==> src/rtl/ifetch_sequencer.sv <==
// Instruction-fetch sequencer: owns the PC, issues one memory read per cycle and
// buffers returned words for decode. Optional nop squashing via IFETCH_NOP_SQUASH_EN.
module ifetch_sequencer #(
  parameter logic [31:0] RESET_PC   = 32'h0000_0000,
  parameter int          FIFO_DEPTH = 4,
  parameter int          PTR_W      = 2
) (
  input  logic        i_Clk,
  input  logic        i_Rst_n,
  output logic [31:0] o_MemAddress,
  output logic        o_MemReq,
  input  logic [31:0] i_MemInstruction,
  input  logic        i_Redirect,
  input  logic [31:0] i_RedirectPC,
  input  logic        i_Halt,
  output logic        o_InstrValid,
  output logic [31:0] o_Instruction,
  output logic [31:0] o_InstrPC,
  input  logic        i_InstrReady,
  output logic        o_Idle
);

  typedef enum logic [1:0] {BOOT, RUN, HALTED} state_t;

  state_t           r_state;
  state_t           w_nextState;
  logic [31:0]      r_pc;
  logic [31:0]      r_memAddress;
  logic             r_memReq;
  logic             r_pending;
  logic [31:0]      r_fifoInstr [FIFO_DEPTH];
  logic [31:0]      r_fifoPC    [FIFO_DEPTH];
  logic [PTR_W-1:0] r_wrPtr;
  logic [PTR_W-1:0] r_rdPtr;
  logic [PTR_W:0]   r_count;

  logic             w_respValid;
  logic             w_keep;
  logic             w_push;
  logic             w_pop;
  logic             w_full;
  logic [PTR_W+1:0] w_inUse;
  logic             w_issue;

  assign w_respValid = r_memReq && r_pending;

`ifdef IFETCH_NOP_SQUASH_EN
  assign w_keep = (i_MemInstruction != 32'h0000_0000);
`else
  assign w_keep = 1'b1;
`endif

  // Redirect wins over both the arriving response and any decode pop.
  assign w_push  = w_respValid && w_keep && !i_Redirect;
  assign w_pop   = o_InstrValid && i_InstrReady && !i_Redirect;
  assign w_full  = (r_count == (PTR_W+1)'(FIFO_DEPTH));
  assign w_inUse = (PTR_W+2)'(r_count) + (PTR_W+2)'(r_pending);
  assign w_issue = (r_state == RUN) && !i_Halt && !i_Redirect &&
                   (w_inUse < (PTR_W+2)'(FIFO_DEPTH));

  always_comb begin
    w_nextState = r_state;
    case (r_state)
      BOOT:    w_nextState = RUN;
      RUN:     if (i_Halt && !i_Redirect) w_nextState = HALTED;
      HALTED:  if (i_Redirect || !i_Halt) w_nextState = RUN;
      default: w_nextState = BOOT;
    endcase
  end

  always_ff @(posedge i_Clk or negedge i_Rst_n) begin
    if (!i_Rst_n) begin
      r_state      <= BOOT;
      r_pc         <= RESET_PC;
      r_memAddress <= RESET_PC;
      r_memReq     <= 1'b0;
      r_pending    <= 1'b0;
    end else begin
      r_state  <= w_nextState;
      r_memReq <= w_issue;
      if (i_Redirect) begin
        r_pc <= {i_RedirectPC[31:2], 2'b00};
      end else if (w_issue) begin
        r_pc <= r_pc + 32'd4;
      end
      if (w_issue) begin
        r_memAddress <= r_pc;
      end
      if (w_issue) begin
        r_pending <= 1'b1;
      end else if (w_respValid || i_Redirect) begin
        r_pending <= 1'b0;
      end
    end
  end

  always_ff @(posedge i_Clk or negedge i_Rst_n) begin
    if (!i_Rst_n) begin
      r_wrPtr <= '0;
      r_rdPtr <= '0;
      r_count <= '0;
    end else if (i_Redirect) begin
      r_wrPtr <= '0;
      r_rdPtr <= '0;
      r_count <= '0;
    end else begin
      if (w_push) r_wrPtr <= r_wrPtr + PTR_W'(1);
      if (w_pop)  r_rdPtr <= r_rdPtr + PTR_W'(1);
      case ({w_push, w_pop})
        2'b10:   r_count <= r_count + (PTR_W+1)'(1);
        2'b01:   r_count <= r_count - (PTR_W+1)'(1);
        default: r_count <= r_count;
      endcase
    end
  end

  // Storage needs no reset: outputs are masked while the buffer is empty.
  always_ff @(posedge i_Clk) begin
    if (w_push) begin
      r_fifoInstr[r_wrPtr] <= i_MemInstruction;
      r_fifoPC[r_wrPtr]    <= r_memAddress;
    end
  end

  always_comb begin
    o_Instruction = '0;
    o_InstrPC     = '0;
    if (o_InstrValid) begin
      o_Instruction = r_fifoInstr[r_rdPtr];
      o_InstrPC     = r_fifoPC[r_rdPtr];
    end
  end

  assign o_InstrValid = (r_count != '0);
  assign o_MemReq     = r_memReq;
  assign o_MemAddress = r_memAddress;
  assign o_Idle       = (r_state == HALTED) && (r_count == '0) && !r_pending;

  // The issue credit must make a push into a full buffer impossible.
  assert property (@(posedge i_Clk) disable iff (!i_Rst_n) !(w_push && !w_pop && w_full));

endmodule

==> config.mk <==
export PLATFORM = ihp-sg13g2
export DESIGN_NAME = ifetch_sequencer
export DESIGN_NICKNAME = d
export VERILOG_FILES = /design/src/rtl/ifetch_sequencer.sv
export SDC_FILE = /design/constraint.sdc
export NUM_CORES = 1
export LEC_CHECK = 0
export ABC_AREA = 1
export BUFFER_PORTS_ARGS = -buffer_cell sg13g2_buf_1
export CORE_MARGIN = 30
export CORE_UTILIZATION = 50
export DETAILED_ROUTE_END_ITERATION = 8
export PLACE_DENSITY = 0.72
export RECOVER_POWER = 100
export SLEW_MARGIN = 15
export SYNTH_ARGS = -nofsm -noshare
export SYNTH_HDL_FRONTEND = slang
export SYNTH_SLANG_ARGS = --single-unit
==> constraint.sdc <==
create_clock -name i_Clk -period 2.69 [get_ports i_Clk]
set_input_delay 0.1345 -clock i_Clk [delete_from_list [all_inputs] [get_ports i_Clk]]
set_output_delay 0.1345 -clock i_Clk [all_outputs]
set_load 0.01 [all_outputs]
==> results of run 1 <==
-- Yosys cell counts --
library cell,number
inv_2,5
dfrbpq_1,319
a21o_1,2
buf_2,2
tiehi,1
inv_1,168
nor2_1,20
nand2_2,3
a22oi_1,28
nand4_1,5
nor2b_2,1
xnor2_1,11
nand3_1,80
nand2b_1,126
nor2b_1,1
nor4_1,1
xor2_1,1
nor3_2,5
tielo,1
buf_1,123
nand2_1,313
a21oi_1,141
o21ai_1,360
and2_1,4
nor3_1,7
-- kinds of logic (layout without fill, tap and decap cells) --
| group | count (synthesis) | after routing | synth area share [%] |
|---|---|---|---|
| simple gates | 566 | 566 | 16.9 |
| compound gates | 531 | 531 | 18.0 |
| flops | 319 | 319 | 57.6 |
| buf+inv | 298 | 593 | 6.86 |
| xor+xnor | 12 | 12 | 0.642 |
| other cells | 2 | 252 | 0.0535 |
-- critical path: stages (launching register included) --
cell and delay [ps]:
dfrbpq_1 200, nand2_2 80, nor3_2 130, nand4_1 200
nor3_2 180, nand4_1 200, nor3_2 170, nand4_1 220
nor3_2 160, nand4_1 140, buf_2 120, nor3_2 140
nand4_1 200, nand2_1 100, nand2_1 60, nand2_1 40
nand2_1 40
-- power breakdown --
part | switching, W | internal, W | total [W]
Combinational | 0.00167 | 0.000892 | 0.00257
Sequential | 0.000314 | 0.00742 | 0.00773
Clock | 0.00134 | 0.00240 | 0.00374
-- cell type report --
type / count / area share (%)
Inverter: 173 / 2.90
Clock inverter: 1 / 0.0166
Multi-Input combinational cell: 1109 / 29.4
Sequential cell: 319 / 47.7
Tie cell: 252 / 5.58
Timing Repair Buffer: 370 / 8.23
Clock buffer: 49 / 6.18
-- layer usage --
layer,global-route usage [%],vias up,wire length (um)
Metal5,0,-,0
Metal4,0.179,0,1350
Metal3,13.6,259,25000
Metal2,19.3,5707,28300
Metal1,-,6767,-
-- sequential cells by signal, summed over array words and instances, names as in the netlist --
register	cells
r_count	3
o_MemAddress	30
r_fifoInstr	128
r_pending	1
r_pc	30
r_rdPtr	2
r_wrPtr	2
r_state	2
r_fifoPC	120
o_MemReq	1
-- worst max path at each step --
| stage | start | to | slack, ps | depth (start not counted) |
|---|---|---|---|---|
| floorplan | r_pc[3] | r_pc[29] | 340 | 15 |
| global placement | r_pc[3] | r_pc[31] | 330 | 15 |
| detailed placement | r_pc[3] | r_pc[29] | 230 | 15 |
| CTS | r_pc[3] | r_pc[29] | 180 | 15 |
| global route | r_pc[3] | r_pc[31] | -20 | 16 |
| finish | r_pc[3] | r_pc[31] | 180 | 16 |
-- what timing repair did --
action | CTS | global route
endpoints found under the setup margin | 0 | 6
endpoints found under the hold margin | 1 | 0
setup buffers | 0 | 10
hold buffers | 1 | 0
-- metrics by stage --
| step | area, um2 | utilization [%] | setup TNS [ps] |
|---|---|---|---|
| detailed placement | 30700 | 57.3 | 0 |
| finish | 32800 | 61.2 | 0 |
| floorplan | 29000 | - | 0 |
| global placement | 30700 | 57.3 | 0 |
| CTS | 32700 | 61.1 | 0 |
| global route | 32800 | 61.2 | -33.1 |
==> impl_summary.md, run 1 <==
Status
The run finished with clean final reports.

Die
In this run the core area contains 61 standard-cell rows. The initial utilization of the core area, before any placement, comes to 50.7%. The count of boundary I/O pins is 168. The floorplan step set the die height to 293 um. Measured along the x axis, the die boundary spans 293 um.

The region available for standard cell placement spans 0.0536 mm2. The full die area is 0.0858 mm2. The number of tapcells is 0.

Layout
The area taken by multi-input logic gates is 0.00964 mm2. Fill cells in the final layout number 2797. The sequential cells in the finished layout cover a total of 0.0156 mm2.

The number of standard cells in the final layout excluding fillers is 2273. The repair_antennas step left the layout with diodes totalling 0. In the layout the commonest cells are buf_1 (368), o21ai_1 (360), dfrbpq_1 (319). The leading cell type in the layout, fill and taps excluded is buf_1. The layout overhead on the synthesized area is 20.8%. The final-stage net count is 2343. The share of cells above drive strength 1 is 2.82%.

Placement
The detailed placement HPWL is 42100 um. The count of port buffers added during placement is 161. The routability congestion estimate is 0.537.

The pre-CTS worst setup slack is 230 ps. The number of instances in the placed design is 2212.

Synth
In this run, distinct cell masters in the synthesized netlist total 25. The synthesized area per cell is 15.7 um2. Sequential elements use 57.6% of the synthesized area. Counting flops and latches in the post-synthesis netlist gives 319. After synthesis, the cell types taking the most area are dfrbpq_1 (58%), o21ai_1 (12%), nand2_1 (8.4%), a21oi_1 (4.7%), nand2b_1 (4.2%). The synthesized instance count is 1728.

The top cell type by total area after synthesis is dfrbpq_1. For this run, the number of Yosys warnings is 1. The cell area that synthesis handed to floorplanning was 0.0271 mm2. The share of the synthesized area in the top cell type is 57.6%.

CTS
The clock tree root buffer cell is buf_8. The clock passes through at most 3 buffers. The CTS H-tree depth is 3. The TritonCTS buffer count is 49. At the later pin of the worst-skew pair, clock insertion delay measures 310 ps.

The total of cells resized after clock tree synthesis is 0. TritonCTS built the clock tree. After clock tree synthesis, the clock-pin slew on the worst setup and hold paths is 30 ps.

The clock net in this run drives a total of 319 sinks.

Pwr
The largest voltage drop on the vdd net is 0.00950 V. Dividing total power by cell area gives a power density of 428 mW/mm2. The reported leakage power is 1470 nW. Total power for the finished layout comes to 0.0140 W.

STA
The number of max-fanout violations in the final report is 0. In this run the tightest slew margin relative to its limit is 78.4%. Static timing analysis puts the maximum clock frequency at 398 MHz. Setup violations remaining at the end of the flow were counted as 0. The number of hold-slack violations in the final timing report was 0. The worst path meets setup with 175 ps of slack.

The share of the clock period used by the worst path after layout is 93.5%. The worst-case clock skew is 7.23 ps. The count of pins over their slew limit came to 0. The slew at the pin with the worst max-slew slack is 541 ps.

The minimum period implied by the final worst setup slack is 2510 ps. The worst hold slack is 40.1 ps.

Worst setup path
The reg-to-reg endpoint is r_pc[31]. The worst register-to-register path begins at r_pc[3]. The slack of the worst reg-to-reg path is 180 ps. The start-to-end type of the worst setup path is reg -> reg. The data arrival time of the critical path is 2700 ps.

The maximum net fanout on the critical path is 4. For the worst setup path, the data required time is 2880 ps. The number of cells on the worst reg-to-reg path is 16. The critical path startpoint category is a flip-flop. STA classifies the critical path endpoint as a flip-flop.

Global routing
The number of antenna violations at the first check in global routing was 0. The total track usage is 8.12%. The via count of the first global-routing pass was 12800. The global-route wire length before repair is 84000 um. Entering global routing, the biggest net connects 9 pins. The total overflow reported by the global router is 0.

Drt
Wires add up to 54600 um. The number of DRC violations after detailed routing is 0. The via density per instance is 5.60. The violation count after the first detailed-routing iteration is 686. The overall via count from detail_route is 12700. The number of iterations in the first detailed-routing pass is 4.

The number of nets still failing antenna checks after routing is 0. After detailed routing, the average wire length per cell comes to 24.0 um.

Hold path
The worst hold endpoint is r_pc[4]. Counting instances, the worst hold path has a depth of 3. The class of the tightest hold or removal check is in -> reg. The hold path startpoint is i_RedirectPC[4].

Flow run
The max-capacitance violation count is 0.
(Power assumes the default switching activity.)
==> run 2: changes to the inputs <==
Settings changed: CTS_BUF_LIST set to sg13g2_buf_4.
==> impl_summary.md, run 2 (synthesis results as in run 1) <==
Global routing
The number of antenna violations at the first check in global routing is 0. Global routing consumed, over all layers together, 8.27% of the routing resources. The total overflow reported by the global router is 0.

The maximum number of pins on one net before global-route repair is 17. The via count of the first global-routing pass is 13200. The global-route wire length before repair is 85400 um.

Die
The flow inserted 0 tap cells. The floorplan has 61 rows. The die boundary width is 293 um.

Pin placement for this block handled 168 I/O pins. The die boundary height is 293 um. The full die area is 0.0858 mm2. The starting utilization of the core area is 50.7%.

After floorplanning, the core was sized to cover 0.0536 mm2.

Placement
The count of port buffers added during placement is 161. Summing all placed instances gives a cell area of 0.0307 mm2. The congestion estimate from routability-driven global placement came to 0.537. The detailed placement HPWL is 42100 um.

Pwr
The largest voltage drop on the vdd net is 0.00773 V. Net switching is 25.0% of the power. The part of the total power dissipated in combinational logic is 20.9%. The clock network is responsible for 18.2% of the overall power.

The switching power of the nets is 0.00316 W. Summed over all cells, the static leakage comes to 1430 nW. Sequential cells burn 60.9% of the power. The internal cell power is 0.00948 W. The power density over the cells is 381 mW/mm2.

CTS
The maximum buffer depth of the clock tree is 3. CTS saw 319 sinks. The clock tree root buffer cell is buf_4.

TritonCTS built the clock tree. The TritonCTS buffer count is 74. The H-tree was split into 4 levels. The clock latency on the worst-skew pair is 430 ps. The clock-pin slew on the worst setup and hold paths is 50 ps.

Drt
The average routed wire per standard cell is 23.1 um. The number of iterations in the first detailed-routing pass is 5. Summed over all layers, the routed wires come to 55400 um. After the first detailed-routing iteration, the DRC count stood at 662. The number of nets still failing antenna checks after routing is 0.

The number of DRC violations after detailed routing is 0. The via density per instance is 5.44. For this block, the via count after detailed routing is 13100.

Worst setup path
The type of destination of the critical path is a flip-flop. The start-to-end type of the worst setup path is reg -> reg. At the worst endpoint, the arrival time is 2820 ps.

For the worst setup path, the data required time is 2990 ps. The largest single stage delay on the critical path is 260 ps. Among the stages of the critical path, the cell type that occurs most often is nor3_2. Tracing the worst setup path back leads to its startpoint at r_pc[2]. The slowest cell on the critical path is nand4_1. STA classifies the critical path startpoint as a flip-flop.

The startpoint identified for the worst register-to-register timing path is r_pc[2]. The critical path goes through nand2_2 -> nor3_2 -> nand4_1 -> nor3_2 -> nand4_1 -> nor3_2 -> nand4_1 -> nor3_2 -> nand4_1 -> nor3_2 -> nand3_1 -> buf_1 -> nand2_1 -> nand3_1 -> nand2_1. The maximum net fanout on the critical path is 4.

Layout
In the final layout, the registers with the most flip-flops are r_fifoInstr (128), r_fifoPC (120). The register with the most flip-flops in the layout has 128 of them. The leading cell type in the layout, fill and taps excluded is buf_1. The register with the highest flop count is r_fifoInstr. The repair_antennas step left the layout with diodes totalling 0.

After the last flow step, the layout net total stands at 2439. The share of cells above drive strength 1 is 4.75%. The number of fillers in the final layout is 2787. The top cell types in the final layout, fill and taps aside, are buf_1 (366), o21ai_1 (360), dfrbpq_1 (316). Measured on the finished design, the core utilization comes to 62.0%. The post-route cell area is 0.0332 mm2. The layout overhead on the synthesized area is 22.4%.

STA
After routing, the total negative slack on setup checks comes to 0 ps. The count of pins over their slew limit is 0. Based on the critical path, the design can be clocked at up to 397 MHz. Headroom to the max-slew limit came out at 78.3%. The worst hold slack is 277 ps.

The worst-case clock skew is 16.0 ps. The share of the clock period used by the worst path after layout is 93.7%. Setup violations remaining at the end of the flow were counted as 0. For the pin with the worst max-slew slack, the measured transition is 545 ps. The number of hold-slack violations in the final timing report is 0. Setup repair after global routing could not meet its margin everywhere. The minimum period implied by the final worst setup slack is 2520 ps. The number of max-fanout violations in the final report is 1.

Status
The flow ran to the end, but the final reports show violations. The checks that failed: max-fanout violations.

Flow run
The tool flagged a number of max-cap violations equal to 0.

Hold path
The class of the tightest hold or removal check is in -> reg. In this run the most critical hold path is launched from i_RedirectPC[4].
-- run 2: path summary, 6_finish.rpt --
| kind | depth (start not counted) | slack, ps | to |
|---|---|---|---|
| hold / removal | 4 | 280 | r_pc[4] |
| setup reg to reg | 15 | 170 | r_pc[28] |
| hold reg to reg | 2 | 290 | r_fifoPC[0][7] |
| min in group asynchronous | 2 | 370 | r_pc[20] |
| max in group asynchronous | 5 | 1520 | r_count[0] |
| setup / recovery | 15 | 170 | r_pc[28] |
-- run 2: layout make-up --
cell class | count | area (um2) | share of cell area (%)
sequential | 319 | 15600 | 47.1
multi-input combinational | 1109 | 9640 | 29.0
timing repair buffer | 441 | 3840 | 11.6
tie | 252 | 1830 | 5.50
clock buffer | 81 | 1180 | 3.54
inverter | 173 | 951 | 2.86
clock inverter | 27 | 161 | 0.486
-- run 2: power by group through the flow --
stage | Sequential, W | Combinational (W) | Clock [W]
floorplan | 0.00770 | 0.00155 | 0
global placement | 0.00777 | 0.00255 | 0
detailed placement | 0.00779 | 0.00260 | 0
CTS | 0.00770 | 0.00268 | 0.00234
global route | 0.00776 | 0.00298 | 0.00253
finish | 0.00770 | 0.00264 | 0.00230
-- run 2: through the flow --
stage | std cells | total power (W) | setup WS, ps
floorplan | 1978 | 0.00925 | 335
global placement | 2212 | 0.0103 | 326
detailed placement | 2212 | 0.0104 | 230
CTS | 2387 | 0.0127 | 190
global route | 2402 | 0.0133 | -26.4
finish | 2402 | 0.0126 | 169
-- run 2: repair_timing --
action	in CTS	in global routing
hold buffers	67	0
gates resized for setup	0	3
setup endpoints to repair	0	6
setup buffers	0	15
endpoints found under the hold margin	164	0
-- run 2: worst max-delay path, delay by kind of cell (launching register included) --
kind	cells	cell delay [ps]
simple gates	14	2100
buf+inv	1	100
flops	1	200
-- run 2: layer usage --
layer	GRT usage (%)	wire (um)	vias up
Metal5	0	0	-
Metal3	13.8	25200	223
Metal2	19.8	28900	5854
Metal1	-	-	6982
Metal4	0.124	1290	0
==> run 3: changes to the inputs <==
Settings changed: ABC_AREA 1 to not set, CORE_MARGIN 30 to 20.
==> impl_summary.md, run 3 <==
Status
The flow ran to the end, but the final reports show violations. The checks that failed: max-fanout violations.

Layout
The share of cells above drive strength 1 is 5.85%. Compared with the post-synthesis result, the final layout area differs by 18.3%. The library cell used most frequently in the layout, excluding fill and tap cells, is dfrbpq_1. The flip-flop count of the largest register after layout is 128. The final layout contains 1656 nets.

More flip-flops sit in one register than any other, and that register is r_fifoInstr. The post-route cell area is 0.0318 mm2. The largest registers in the layout are r_fifoInstr (128), r_fifoPC (120).

The library cells used most frequently in the layout, excluding fill and tap cells, are dfrbpq_1 (319), mux2_1 (276), buf_1 (268). The final antenna diode count is 0.

Drt
The detailed router finished its first iteration with 301 violations. For this block, the routed nets add up to 47700 um of wire. After detailed routing, the average wire length per cell comes to 29.4 um. The number of nets still failing antenna checks after routing is 0. The first TritonRoute pass finished after 4 iterations. The overall via count from detail_route is 9093. The number of DRC violations after detailed routing is 0. The via density per instance is 5.60.

Placement
The routability congestion estimate is 0.531. The post-detailed-placement cell area is 0.0296 mm2. Before CTS, the worst setup slack after placement is 881 ps. The count of port buffers added during placement is 161. Detailed placement finished with a half-perimeter wire length of 35200 um.

Worst setup path
The type of destination of the critical path is a primary output. The cell seen most often among critical-path stages is buf_1. The start-to-end type of the worst setup path is reg -> out. The critical path startpoint category is a flip-flop. The delay of the slowest cell on the worst path is 360 ps. On the critical path, the stage with the largest delay is an instance of dfrbpq_1. The data arrival time of the critical path is 1930 ps.

The endpoint required time on the critical path is 2560 ps. The maximum net fanout on the critical path is 8. Traced cell by cell, the critical path runs through buf_1 -> buf_1 -> mux4_1 -> and2_1 -> buf_1.

STA
The count of pins over their slew limit is 0. Setup violations remaining at the end of the flow were counted as 0. Setup total negative slack on the finished layout was measured at 0 ps.

Across the routed clock network, the largest skew measured is 18.9 ps. The worst path meets setup with 621 ps of slack. The maximum clock frequency is 483 MHz. The number of max-fanout violations in the final report is 1. The worst hold slack is 28.3 ps. The share of the clock period used by the worst path after layout is 76.9%. The max-slew headroom at the worst pin is 72.8%. At the pin with the least slew margin, the transition time is 683 ps. The number of hold-slack violations in the final timing report is 0. Setup repair after global routing left no endpoint under its margin. The minimum period implied by the final worst setup slack is 2070 ps.

Synth
For this run, the register share of the synthesized area comes to 58.1%. The cell count after synthesis came out at 1011. In the post-synthesis netlist, the cell with the most instances is dfrbpq_1. Synthesis inferred 319 register bits. The flip-flop cell with the highest count after synthesis is dfrbpq_1. The synthesized area per cell is 26.6 um2. The Yosys warning count is 1. The area of the mapped netlist is 0.0269 mm2. dfrbpq_1 takes more of the synthesized area than any other cell. The commonest cells after synthesis are dfrbpq_1 (319), mux2_1 (276), and2_1 (67), mux4_1 (62), nand2_1 (46). The count of unique library cells instantiated by Yosys is 35. Sorting the synthesized cells by area gives the leading types as dfrbpq_1 (58%), mux2_1 (19%), mux4_1 (8.8%), and2_1 (2.3%), buf_8 (1.5%). Summed over its instances, the top area cell type makes up 58.1% of the synthesized netlist area.

Die
The initial utilization of the core area, before any placement, comes to 51.3%. The floorplan step defined a die boundary enclosing 0.0740 mm2. The floorplan step set the die width to 272 um. Pin placement for this block handled 168 I/O pins. The floorplan has 60 rows. For this floorplan the total number of well-tap instances is 0. The area of the core is 0.0525 mm2.

The die boundary height is 272 um.

Global routing
The number of antenna violations at the first check in global routing is 0. The total overflow reported by the global router is 0. The via count of the first global-routing pass is 10200.

The global-route wire length before repair is 73900 um. The total track usage is 8.54%. Entering global routing, the biggest net connects 17 pins.

CTS
CTS saw 319 sinks. The CTS tree is built. The clock latency on the worst-skew pair is 430 ps. The CTS H-tree depth is 4.

Clock-pin slew was measured on the worst setup and hold paths at 40 ps. The clock tree root buffer cell is buf_4. The TritonCTS buffer count is 74. After clock tree synthesis, the repair step resized 0 gates. The maximum buffer depth of the clock tree is 3.

Pwr
In this run the power density over the cells is 343 mW/mm2. The largest voltage drop on the vdd net is 0.00457 V. The reported leakage power is 1470 nW.

The completed layout was analyzed and its total power is 0.0109 W.

Hold path
The path class of the tightest hold or removal check is in -> reg.

Flow run
The max-capacitance violation count is 0.
-- run 3: kinds of logic (layout without fill, tap and decap cells) --
logic type / after synthesis / in the layout / share of synthesized area, %
mux: 338 / 338 / 27.4
buf+inv: 89 / 452 / 4.05
compound gates: 40 / 40 / 1.38
flops: 319 / 319 / 58.1
other cells: 2 / 252 / 0.0540
xor+xnor: 37 / 37 / 2.00
simple gates: 186 / 186 / 7.03
-- run 3: worst paths after layout --
kind                                    startpoint                 end  slack [ps]  cells past startpoint
min in group asynchronous                  i_Rst_n    o_MemAddress[18]          70                      1
worst max-delay path                    r_rdPtr[0]       o_InstrPC[10]         620                      5
max in group asynchronous                  i_Rst_n          r_count[2]        1950                      4
worst max register to register           r_pending     r_fifoPC[1][25]         870                      7
worst min-delay path                  i_InstrReady          r_rdPtr[1]          30                      4
worst min register to register  r_fifoInstr[1][27]  r_fifoInstr[1][27]         320                      1
-- run 3: where the power goes --
part | internal (W) | total, W | switching (W)
registers | 0.00711 | 0.00741 | 0.000299
logic | 0.000716 | 0.00116 | 0.000445
clock network | 0.00115 | 0.00233 | 0.00118
total | 0.00898 | 0.0109 | 0.00193
-- run 3: metrics by stage --
stage / instances / util [%]
after floorplan: 1261 / -
after global placement: 1446 / 56.4
after detailed placement: 1446 / 56.4
after CTS: 1624 / 61.1
after global routing: 1624 / 60.7
final: 1624 / 60.7
-- run 3: metal layers --
| layer | vias up | global-route usage, % | routed length [um] |
|---|---|---|---|
| Metal4 | 0 | 0.0293 | 413 |
| Metal2 | 4130 | 21.0 | 25900 |
| Metal3 | 63 | 13.8 | 21500 |
| Metal5 | - | 0 | 0 |
| Metal1 | 4900 | - | - |
-- run 3: repair_timing --
action / CTS / global route
hold endpoints to repair: 159 / 0
setup buffers: 0 / 0
hold buffers: 65 / 0
-- run 3: critical path, delay by kind of cell, from the launching register on --
family | cells | cell delay [ps]
mux | 1 | 340
simple gates | 1 | 90
buf+inv | 3 | 710
flops | 1 | 360
-- run 3: cell type report --
| cell class | instances | area (um2) |
|---|---|---|
| timing repair buffer | 333 | 3010 |
| sequential | 319 | 15600 |
| inverter | 6 | 32.7 |
| multi-input combinational | 601 | 9970 |
| clock inverter | 32 | 196 |
| clock buffer | 81 | 1180 |
| fill | 2543 | 20600 |
| tie | 252 | 1830 |
